$ cat src/rtl/me_result_sequencer.sv
// Control/collect stage for the motion estimation core: launches one core run per
// macroblock, queues tagged results in a FWFT FIFO and tracks the batch minimum.
module me_result_sequencer #(
  parameter int unsigned DIST_W  = 8,
  parameter int unsigned MV_W    = 4,
  parameter int unsigned TAG_W   = 8,
  parameter int unsigned DEPTH   = 4,
  parameter int unsigned GAP_CYC = 2
) (
  input  logic              clock,
  input  logic              reset_n,
  input  logic              go,
  input  logic [TAG_W-1:0]  num_blocks,
  output logic              start,
  input  logic              completed,
  input  logic [DIST_W-1:0] BestDist,
  input  logic [MV_W-1:0]   motionX,
  input  logic [MV_W-1:0]   motionY,
  output logic              out_valid,
  input  logic              out_ready,
  output logic [DIST_W-1:0] out_dist,
  output logic [MV_W-1:0]   out_mvx,
  output logic [MV_W-1:0]   out_mvy,
  output logic [TAG_W-1:0]  out_tag,
  output logic [DIST_W-1:0] min_dist,
  output logic [TAG_W-1:0]  min_tag,
  output logic              busy,
  output logic              batch_done
);

  localparam int unsigned PW      = $clog2(DEPTH);
  localparam int unsigned CW      = PW + 1;
  localparam int unsigned GW      = $clog2(GAP_CYC);
  localparam int unsigned ENTRY_W = DIST_W + 2 * MV_W + TAG_W;

  typedef enum logic [2:0] {
    S_IDLE,
    S_LAUNCH,
    S_ARM,
    S_RUN,
    S_CAPTURE,
    S_GAP
  } state_t;

  state_t              state;
  logic [TAG_W-1:0]    remaining;
  logic [TAG_W-1:0]    tag;
  logic [GW-1:0]       gap_cnt;

  logic [ENTRY_W-1:0]  mem [DEPTH];
  logic [ENTRY_W-1:0]  head;
  logic [ENTRY_W-1:0]  wdata;
  logic [PW-1:0]       wr_ptr;
  logic [PW-1:0]       rd_ptr;
  logic [CW-1:0]       count;
  logic                push;
  logic                pop;
  logic                full;

  assign push      = (state == S_CAPTURE);
  assign pop       = out_valid && out_ready;
  assign full      = (count == CW'(DEPTH));
  assign out_valid = (count != '0);
  assign wdata     = {BestDist, motionX, motionY, tag};
  assign {out_dist, out_mvx, out_mvy, out_tag} = head;

  always_ff @(posedge clock or negedge reset_n) begin
    if (!reset_n) begin
      state      <= S_IDLE;
      start      <= 1'b0;
      busy       <= 1'b0;
      batch_done <= 1'b0;
      remaining  <= '0;
      tag        <= '0;
      gap_cnt    <= '0;
      min_dist   <= '1;
      min_tag    <= '0;
    end else begin
      batch_done <= 1'b0;
      case (state)
        S_IDLE: begin
          if (go) begin
            remaining <= num_blocks;
            tag       <= '0;
            min_dist  <= '1;
            min_tag   <= '0;
            if (num_blocks != '0) begin
              state   <= S_GAP;
              gap_cnt <= GW'(GAP_CYC - 1);
              busy    <= 1'b1;
            end else begin
              batch_done <= 1'b1;
            end
          end
        end
        S_GAP: begin
          if (gap_cnt == '0) begin
            if (remaining != '0) begin
              state <= S_LAUNCH;
            end else begin
              state      <= S_IDLE;
              busy       <= 1'b0;
              batch_done <= 1'b1;
            end
          end else begin
            gap_cnt <= gap_cnt - 1'b1;
          end
        end
        // Holding here while full guarantees every later capture has a free slot.
        S_LAUNCH: begin
          if (!full) begin
            state <= S_ARM;
            start <= 1'b1;
          end
        end
        S_ARM: begin
          if (!completed) state <= S_RUN;
        end
        S_RUN: begin
          if (completed) state <= S_CAPTURE;
        end
        S_CAPTURE: begin
          if (BestDist < min_dist) begin
            min_dist <= BestDist;
            min_tag  <= tag;
          end
          tag       <= tag + 1'b1;
          remaining <= remaining - 1'b1;
          start     <= 1'b0;
          state     <= S_GAP;
          gap_cnt   <= GW'(GAP_CYC - 1);
        end
        default: begin
          state <= S_IDLE;
          start <= 1'b0;
          busy  <= 1'b0;
        end
      endcase
    end
  end

  always_ff @(posedge clock) begin
    if (push) mem[wr_ptr] <= wdata;
  end

  // The head register only changes on pop or on push-into-empty, so it holds its
  // last value when the FIFO runs dry.
  always_ff @(posedge clock or negedge reset_n) begin
    if (!reset_n) begin
      wr_ptr <= '0;
      rd_ptr <= '0;
      count  <= '0;
      head   <= '0;
    end else begin
      if (push) wr_ptr <= wr_ptr + 1'b1;
      if (pop)  rd_ptr <= rd_ptr + 1'b1;
      count <= count + CW'(push) - CW'(pop);
      if (pop) begin
        if (count > CW'(1)) head <= mem[rd_ptr + PW'(1)];
        else if (push)      head <= wdata;
      end else if (push && count == '0) begin
        head <= wdata;
      end
    end
  end

endmodule

$ cat config.mk
export PLATFORM = asap7
export DESIGN_NAME = me_result_sequencer
export DESIGN_NICKNAME = d
export VERILOG_FILES = /design/src/rtl/me_result_sequencer.sv
export SDC_FILE = /design/constraint.sdc
export NUM_CORES = 1
export LEC_CHECK = 0
export ABC_AREA = 1
export BUFFER_PORTS_ARGS = -buffer_cell BUFx2_ASAP7_75t_R
export CORE_ASPECT_RATIO = 0.7
export CORE_MARGIN = 1.2
export CORE_UTILIZATION = 47
export CORNER = BC
export DETAILED_ROUTE_END_ITERATION = 10
export GPL_TIMING_DRIVEN = 0
export HOLD_SLACK_MARGIN = 3.0
export PLACE_DENSITY = 0.67
export SLEW_MARGIN = 20
export SYNTH_ARGS = -nofsm -noshare
export SYNTH_HDL_FRONTEND = slang
export SYNTH_SLANG_ARGS = --single-unit
$ cat constraint.sdc
# times in ps, capacitances in fF
create_clock -name clock -period 330 [get_ports clock]
set_clock_uncertainty 10 [all_clocks]
set_input_delay 66 -clock clock [delete_from_list [all_inputs] [get_ports clock]]
set_output_delay 66 -clock clock [all_outputs]
set_load 2 [all_outputs]
==> reports/results.tsv, run 1 <==
stage	metric	value	unit
synthesis	register area share after synthesis	0.443	
critical_path	kind of critical path	flop to flop	
detailed_routing	M2 WL	1260	microns
job	max_cap viols	0	
timing	f_max	3.55	GHz
timing	worst slew pin tran	96.3	ps
timing	Pins Over Slew Limit	0	
critical_path	startpoint types	flop	
timing	Slew HR	0.699	
timing	crit share post-route	0.854	
detailed_routing	DR WL M4	226	microns
finish	Final nets	1085	
critical_path	CP arrival	320	ps
synthesis	Synth async-reset ratio	0.422	
global_route	largest net degree at the start of global routing	29	
power_and_ir_drop	worst vdd ir	8.12	mV
die	Die H	15.9	microns
global_route	vias in the first global route	7442	
synthesis	Ys Warns	1	
die	Initial Util	0.483	
detailed_routing	drt first pass iters	4	
die	# rows	49	
global_route	grt total ovfl	0	
detailed_routing	Routed M3 length	1140	microns
finish	ANT cells	0	
outcome	status	finished clean	
clock_network	clock latency on the worst-skew pair	64	ps
die	Core Footprint	255	sq um
place	DP Cell Count	1134	
detailed_routing	Antenna Nets Post-Route	0	
clock_network	CTS HTree Levels	4	
clock_network	clk sink count	166	
critical_path	R2R Path End	count[2]$_DFF_PN0_	
power_and_ir_drop	Leak	75.7	nW
power_and_ir_drop	pwr dens	33000	nW/um^2
synthesis	mean post-synth cell area	0.137	sq um
place	Place WS	53.6	ps
clock_network	clk root buf	BUFx4	
critical_path	Reg2Reg Depth	7	
finish	filler cell count	1399	
clock_network	hold-fix buffers at CTS	0	
critical_path	Worst Path Max Fanout	10	
critical_path	crit path capture type	flop	
finish	final core occ	0.551	
power_and_ir_drop	Reg power frac	0.354	
detailed_routing	WL/cell	2.31	microns
critical_path	Required @ worst endpoint	369	ps
timing	fin crit period	282	ps
power_and_ir_drop	Clk pwr share	0.172	
synthesis	FF+latch count, synth	166	
synthesis	Synth top area share	0.227	
synthesis	post-synth top area cell	DFFHQNx1	
power_and_ir_drop	P_int	2.94	mW
critical_path	Critical path origin	state[0]$_DFFE_PN0P_	
die	die footprint	347	sq um
synthesis	ys flop type	DFFHQNx1	
detailed_routing	via count	8436	
synthesis	cells after synthesis	901	
clock_network	CTS tree	done	
place	port bufs	64	
synthesis	synthesized area	123	sq um
clock_network	worst-case clock buffer depth	2	
global_route	GRT Overall Usage	0.0952	
timing	Setup TNS	0	ps
timing	RSZ-0062 raised after global routing	false	
timing	Final Hold Vio Count	0	
critical_path	worst reg2reg setup slack	48	ps
clock_network	Post-CTS Setup Repair Bufs	0	
global_route	first-pass GRT wire length	4070	microns
detailed_routing	DRC viols	0	
place	routability cong.	0.571	
finish	Layout area overhead	14.0	%
detailed_routing	final WL	2690	microns
critical_path	worst r2r src	state[0]$_DFFE_PN0P_	
finish	Final Non-Filler Cells	1165	
timing	worst setup margin	48.1	ps
synthesis	Synth cell types	37	
finish	share of layout cells above drive strength 1	0.304	
synthesis	top cells by area, synth	DFFHQNx1 (23%), DFFASRHQNx1 (22%), NAND2x1 (11%), OA21x2 (8.5%), INVx1 (4.1%)	
power_and_ir_drop	sw frac	0.367	
power_and_ir_drop	switching power total	1.70	mW
power_and_ir_drop	Gate power share	0.474	
clock_network	clock transition at the registers of the reported paths	12	ps
detailed_routing	Via density	7.24	
place	hpwl dp	1940	microns
die	Die X	21.7	microns
clock_network	post-CTS resize count	0	
timing	final setup fails	0	
detailed_routing	starting DRC count in detailed routing	151	
die	I/O pins	73	
hold_path	Min-Delay Path Class	input pin to async pin	
clock_network	TritonCTS Buffers	17	
## per-stage QoR
step | cell area (sq um) | hold WS (ps) | total power, mW
final | 140 | 4.33 | 4.64
after detailed placement | 134 | 28.5 | 3.85
after global routing | 140 | 4.19 | 4.78
after floorplan | 126 | 26.9 | 3.50
after CTS | 140 | 4.06 | 4.64
after global placement | 134 | 28.0 | 3.84
## per-layer routing
metal | up-vias | share of wire | track usage
M3 | 429 | 0.42 | 0.167
M6 | 0 | 0 | 0
M2 | 4774 | 0.47 | 0.255
M4 | 69 | 0.084 | 0.0252
M7 | - | 0 | 0
M1 | 3164 | - | -
M5 | 0 | 0.024 | 0.0193
## power by group through the flow
stage / Clock (mW) / Combinational [mW] / Sequential, mW
6_report: 0.799 / 2.19 / 1.64
5_1_grt: 0.825 / 2.29 / 1.66
4_1_cts: 0.802 / 2.20 / 1.64
3_5_place_dp: 0 / 2.19 / 1.66
3_3_place_gp: 0 / 2.17 / 1.66
2_1_floorplan: 0 / 1.87 / 1.64
## Yosys cell counts (2+ instances only)
library cell / instances
NAND2x1: 155
INVx1: 116
OA21x2: 102
DFFHQNx1: 96
DFFASRHQNx1: 70
NOR2x1: 53
AO21x1: 50
BUFx2: 45
OAI21x1: 34
AO22x1: 20
AOI21x1: 18
XOR2x2: 18
OA211x2: 16
AND2x2: 13
NOR3x1: 11
AOI22x1: 10
OA22x2: 10
BUFx3: 9
OAI22x1: 9
AND3x1: 8
AO32x1: 6
XNOR2x2: 5
NAND3x1: 4
AO221x1: 3
BUFx6f: 3
AOI221x1: 2
INVx2: 2
NOR2x2: 2
OR4x1: 2
XNOR2x1: 2
## sequential cells by signal, indices dropped and copies added (netlist names)
register	count
head	24
state	3
min_dist	8
remaining	8
rd_ptr	2
count	3
wr_ptr	2
min_tag	8
gap_cnt	1
tag	8
busy	1
batch_done	1
mem	96
start	1
## critical path, stage by stage (launching register included)
cell         delay (ps)
DFFASRHQNx1          61
NAND2x2              31
NOR2x2               24
INVx2                25
BUFx2                37
AND3x1               30
FAx1                 18
XNOR2x2              24
## cell families (layout without fill, tap and decap cells)
family,Yosys count,count (layout),share of synthesized area
AOI/OAI and AO/OA,280,280,0.253
xor gates and xnor gates,25,25,0.0328
adders and majority gates,1,1,0.00166
buffers and inverters,177,274,0.0806
DFF,166,166,0.443
other,1,70,0.000355
and+or+nand+nor,251,251,0.189
## cells in the final DEF, fill, tap and decap left out, drive strengths merged
master | Yosys | routed
AND2 | 13 | 13
AND3 | 8 | 8
AND4 | 1 | 1
AO21 | 50 | 50
AO22 | 20 | 20
AO221 | 3 | 3
AO32 | 6 | 6
AOI21 | 18 | 18
AOI22 | 10 | 10
AOI221 | 2 | 2
BUF | 58 | 151
DFFASRHQN | 70 | 70
DFFHQN | 96 | 96
FA | 1 | 1
INV | 119 | 123
NAND2 | 156 | 156
NAND3 | 4 | 4
NOR2 | 55 | 55
NOR3 | 11 | 11
OA21 | 102 | 102
OA211 | 16 | 16
OA22 | 10 | 10
OAI21 | 34 | 34
OAI22 | 9 | 9
OR2 | 1 | 1
OR4 | 2 | 2
TIEHI | 1 | 70
XNOR2 | 7 | 7
XOR2 | 18 | 18
## cell type report
cell class,instances,area [sq um],area share
plain buffers,58,4.62,0.0329
clock buffers,27,5.88,0.0418
clock inverters,4,0.233,0.00166
inverters,119,5.31,0.0378
multi-input cells,557,58.6,0.418
flip-flops and latches,166,54.5,0.388
well taps,98,2.86,0.0204
tie cells,70,3.06,0.0218
repair buffers,66,5.31,0.0378
## worst max-delay path by stage
stage,end,cells past startpoint,slack (ps)
2_1_floorplan,count[2]$_DFF_PN0_,7,78
3_3_place_gp,count[2]$_DFF_PN0_,7,56
3_5_place_dp,count[2]$_DFF_PN0_,7,54
4_1_cts,count[2]$_DFF_PN0_,7,50
5_1_grt,count[2]$_DFF_PN0_,7,39
6_report,count[2]$_DFF_PN0_,7,48
Note: power is estimated with default switching activity, not from simulation.
==> inputs of run 2 (changes only) <==
- BUFFER_PORTS_ARGS: -buffer_cell BUFx2_ASAP7_75t_R -> -buffer_cell BUFx3_ASAP7_75t_R
- CAP_MARGIN: default -> 5
==> reports/results.tsv, run 2 (synthesized netlist as in run 1, its figures left out) <==
stage	metric	value	unit
timing	crit share post-route	0.855	
finish	max reg flops	96	
detailed_routing	WL/cell	2.33	microns
timing	final hold slack	6.40	ps
die	# rows	49	
finish	Final nets	1083	
finish	share of layout cells above drive strength 1	0.304	
finish	largest registers	mem x96, head x24	
clock_network	Post-CTS Setup Repair Bufs	0	
critical_path	Crit path max-delay family	simple AND/OR/NAND/NOR gates	
timing	fin crit period	282	ps
critical_path	crit path capture type	flop	
hold_path	Min-Delay Path Class	input pin to flop	
critical_path	crit path buf inv count	2	
place	Place WS	53.9	ps
clock_network	post-CTS resize count	0	
clock_network	clk root buf	BUFx4	
detailed_routing	Antenna Nets Post-Route	0	
global_route	GRT Overall Usage	0.0964	
die	I/O pins	73	
finish	most frequent cells in the layout	NAND2x1 (155), INVx1 (117), OA21x2 (102), DFFHQNx1 (96), BUFx3 (73)	
critical_path	Slowest-stage cell, CP	DFFASRHQNx1	
die	Initial Util	0.483	
clock_network	CTS tree	done	
timing	worst slew pin tran	215	ps
die	Die X	21.7	microns
critical_path	Worst Path Max Fanout	10	
die	Core Footprint	255	sq um
timing	Pins Over Slew Limit	0	
clock_network	clk sink count	166	
critical_path	worst r2r src	state[0]$_DFFE_PN0P_	
detailed_routing	Via density	7.25	
die	die footprint	347	sq um
power_and_ir_drop	worst vdd ir	8.56	mV
critical_path	critical path's largest stage delay	61	ps
critical_path	R2R Path End	count[2]$_DFF_PN0_	
timing	Slew HR	0.328	
detailed_routing	starting DRC count in detailed routing	203	
detailed_routing	DRC viols	0	
global_route	largest net degree at the start of global routing	71	
critical_path	Critical path origin	state[0]$_DFFE_PN0P_	
outcome	status	finished clean	
clock_network	CTS HTree Levels	4	
critical_path	kind of critical path	flop to flop	
clock_network	clock latency on the worst-skew pair	65	ps
place	hpwl dp	1910	microns
clock_network	worst-case clock buffer depth	2	
critical_path	Levels on crit path	7	
critical_path	startpoint types	flop	
critical_path	CP arrival	322	ps
power_and_ir_drop	Leak	77.5	nW
finish	ANT cells	0	
timing	final setup fails	0	
detailed_routing	via count	8443	
critical_path	Reg2Reg Depth	7	
clock_network	hold-fix buffers at CTS	0	
critical_path	worst reg2reg setup slack	48	ps
critical_path	Required @ worst endpoint	369	ps
power_and_ir_drop	pwr dens	33500	nW/um^2
global_route	grt total ovfl	0	
detailed_routing	final WL	2710	microns
critical_path	critical path cell sequence	NAND2x2, NOR2x2, INVx2, BUFx2, AND3x1, FAx1, XNOR2x2	
timing	RSZ-0062 raised after global routing	false	
finish	post-route cell area	142	sq um
finish	most common cell after layout, fill and taps aside	NAND2x1	
place	port bufs	64	
global_route	first-pass GRT wire length	4130	microns
timing	worst setup margin	47.7	ps
power_and_ir_drop	Total Power	4.75	mW
global_route	vias in the first global route	7473	
finish	Layout area overhead	15.3	%
timing	Final Hold Vio Count	0	
finish	Largest Register	mem	
detailed_routing	drt first pass iters	4	
place	placed cell area	135	sq um
clock_network	TritonCTS Buffers	17	
die	Die H	15.9	microns
timing	Setup TNS	0	ps
place	routability cong.	0.569	
job	max_cap viols	0	
timing	f_max	3.54	GHz
clock_network	clock transition at the registers of the reported paths	13	ps
critical_path	Worst setup endpoint	count[2]$_DFF_PN0_	
[run 2: changes by cell type in the layout (fill, tap and decap cells not counted), moves of 3 or more]
cell / previous run / this run
BUFx24: 2 / 5
BUFx12: 6 / 3
BUFx3: 9 / 73
BUFx2: 109 / 45
[run 2: where the power goes]
group | switching, mW | internal (mW)
sequential | 0.264 | 1.38
combinational | 1.14 | 1.08
clock | 0.324 | 0.563
[run 2: final cells by class]
class / instances / area [sq um]
fillers: 1421 / 113
multi-input cells: 557 / 58.6
flip-flops and latches: 166 / 54.5
clock buffers: 25 / 6.25
repair buffers: 64 / 5.60
inverters: 119 / 5.31
plain buffers: 58 / 4.62
tie cells: 70 / 3.06
well taps: 98 / 2.86
clock inverters: 7 / 1.08
[run 2: worst min-delay path by stage]
stage	start	end	slack, ps	cells after the start
6_report	num_blocks[0]	remaining[0]$_DFFE_PN0P_	6	3
5_1_grt	motionY[2]	mem[0][10]$_DFFE_PP_	4	2
4_1_cts	num_blocks[0]	remaining[0]$_DFFE_PN0P_	4	3
3_5_place_dp	min_tag[6]$_DFFE_PN0P_	min_tag[6]$_DFFE_PN0P_	28	1
3_3_place_gp	min_tag[6]$_DFFE_PN0P_	min_tag[6]$_DFFE_PN0P_	28	1
2_1_floorplan	min_tag[0]$_DFFE_PN0P_	min_tag[0]$_DFFE_PN0P_	27	1
[run 2: worst min-delay path, stage by stage]
cell and delay (ps):
BUFx3 11, NOR2x1 8, OAI22x1 6
[run 2: metrics by stage]
step,cells,util
global placement,1132,0.528
floorplan,970,-
detailed placement,1132,0.528
finish,1164,0.557
CTS,1164,0.557
global route,1164,0.557
[run 2: metal layers]
| metal | wire [microns] | global-route usage | vias up |
|---|---|---|---|
| M6 | 0 | 0 | 0 |
| M4 | 262 | 0.0244 | 65 |
| M3 | 1160 | 0.173 | 466 |
| M7 | 0 | 0 | - |
| M2 | 1230 | 0.256 | 4751 |
| M5 | 56 | 0.0176 | 0 |
| M1 | - | - | 3161 |
==> inputs of run 3 (changes only) <==
- PLACE_DENSITY: 0.67 -> 0.73
==> reports/results.tsv, run 3 (synthesized netlist as in run 1, its figures left out) <==
stage	metric	value	unit
finish	final core occ	0.552	
critical_path	startpoint types	flop	
place	DP Cell Count	1132	
finish	most frequent cells in the layout	NAND2x1 (155), INVx1 (116), OA21x2 (102), DFFHQNx1 (96), BUFx3 (73)	
die	I/O pins	73	
global_route	grt total ovfl	0	
timing	f_max	3.56	GHz
critical_path	worst reg2reg setup slack	49	ps
finish	Layout area overhead	14.2	%
detailed_routing	final WL	2680	microns
place	Place WS	53.5	ps
power_and_ir_drop	pwr dens	32900	nW/um^2
clock_network	CTS HTree Levels	4	
clock_network	CTS tree	done	
place	placed cell area	135	sq um
timing	RSZ-0062 raised after global routing	false	
critical_path	Worst Path Max Fanout	10	
critical_path	Required @ worst endpoint	371	ps
detailed_routing	Antenna Nets Post-Route	0	
finish	post-route cell area	141	sq um
clock_network	clk root buf	BUFx4	
detailed_routing	drt first pass iters	4	
clock_network	clock latency on the worst-skew pair	64	ps
place	routability cong.	0.565	
hold_path	hold path depth	2	
global_route	GRT Overall Usage	0.0959	
timing	worst setup margin	49.0	ps
die	Initial Util	0.483	
finish	share of layout cells above drive strength 1	0.306	
finish	Final nets	1084	
clock_network	worst-case clock buffer depth	2	
timing	Slew HR	0.364	
detailed_routing	Via density	7.31	
timing	fin crit period	281	ps
finish	Largest Register	mem	
clock_network	post-CTS resize count	0	
critical_path	kind of critical path	flop to flop	
finish	FF+latch area	54.5	sq um
place	hpwl dp	1920	microns
clock_network	TritonCTS Buffers	17	
timing	Pins Over Slew Limit	0	
die	Die X	21.7	microns
power_and_ir_drop	worst vdd ir	7.50	mV
finish	most common cell after layout, fill and taps aside	NAND2x1	
critical_path	R2R Path End	count[2]$_DFF_PN0_	
finish	ANT cells	0	
hold_path	Worst Hold Path EP	remaining[2]$_DFFE_PN0P_	
timing	worst slew pin tran	204	ps
finish	max reg flops	96	
global_route	vias in the first global route	7727	
timing	Final Hold Vio Count	0	
place	port bufs	64	
global_route	largest net degree at the start of global routing	71	
timing	crit share post-route	0.852	
die	Die H	15.9	microns
die	Core Footprint	255	sq um
clock_network	Post-CTS Setup Repair Bufs	0	
critical_path	Reg2Reg Depth	7	
finish	largest registers	mem x96, head x24	
detailed_routing	via count	8511	
critical_path	worst r2r src	state[0]$_DFFE_PN0P_	
die	die footprint	347	sq um
outcome	status	finished clean	
timing	final setup fails	0	
hold_path	Min-Delay Path Class	input pin to flop	
finish	Final Non-Filler Cells	1165	
finish	filler cell count	1342	
clock_network	clock transition at the registers of the reported paths	14	ps
finish	area of the multi-input gates	58.6	sq um
critical_path	crit path capture type	flop	
global_route	first-pass GRT wire length	4130	microns
clock_network	hold-fix buffers at CTS	0	
job	max_cap viols	0	
timing	Setup TNS	0	ps
hold_path	hold_sp	num_blocks[2]	
die	# rows	49	
detailed_routing	WL/cell	2.30	microns
detailed_routing	starting DRC count in detailed routing	130	
clock_network	clk sink count	166	
critical_path	CP arrival	322	ps
power_and_ir_drop	Leak	76.3	nW
detailed_routing	DRC viols	0	
-- run 3: cell count changes in the layout (fill, tap and decap cells not counted) --
cell | previous run | this run
BUFx24 | 5 | 2
INVx4 | 1 | 3
INVx5 | 0 | 2
BUFx12 | 3 | 2
BUFx2 | 45 | 46
BUFx5 | 0 | 1
CKINVDCx5p33 | 2 | 1
INVx1 | 117 | 116
INVx3 | 1 | 2
-- run 3: worst max-delay path by stage --
stage                         startpoint                  to  slack (ps)  cells past startpoint
finish              state[0]$_DFFE_PN0P_  count[2]$_DFF_PN0_          49                      7
global route        state[1]$_DFFE_PN0P_  count[2]$_DFF_PN0_          40                      7
CTS                 state[0]$_DFFE_PN0P_  count[2]$_DFF_PN0_          51                      7
detailed placement  state[0]$_DFFE_PN0P_  count[2]$_DFF_PN0_          54                      7
global placement    state[0]$_DFFE_PN0P_  count[2]$_DFF_PN0_          55                      7
floorplan           state[0]$_DFFE_PN0P_  count[2]$_DFF_PN0_          78                      7
-- run 3: final cells by class --
type                       count  area share
tie                           70      0.0218
timing repair buffer          65      0.0403
clock buffer                  22      0.0343
tap                           98      0.0203
multi-input combinational    557       0.417
clock inverter                10     0.00829
buffer                        58      0.0329
inverter                     119      0.0377
sequential                   166       0.388
-- run 3: where the power goes --
part           internal (mW)  switching, mW  total [mW]
clock                  0.437          0.324       0.761
sequential              1.38          0.264        1.64
combinational           1.08           1.15        2.23
total                   2.90           1.73        4.63
-- run 3: stage by stage --
stage / total power [mW] / hold WS (ps)
after CTS: 4.63 / 3.41
after detailed placement: 3.88 / 28.4
after global routing: 4.78 / 4.15
after global placement: 3.87 / 27.9
final: 4.63 / 7.37
after floorplan: 3.50 / 26.9
-- run 3: layer usage --
metal,part of all wire,wire length (microns),global-route usage
M2,0.44,1180,0.251
M3,0.43,1160,0.174
M4,0.10,280,0.0255
M5,0.022,59,0.0191
M6,0,0,0
M7,0,0,0
-- run 3: worst max-delay path: stages (launching register included) --
cell	delay, ps
DFFASRHQNx1	61
NAND2x2	31
NOR2x2	24
INVx2	25
BUFx2	38
AND3x1	31
FAx1	18
XNOR2x2	24
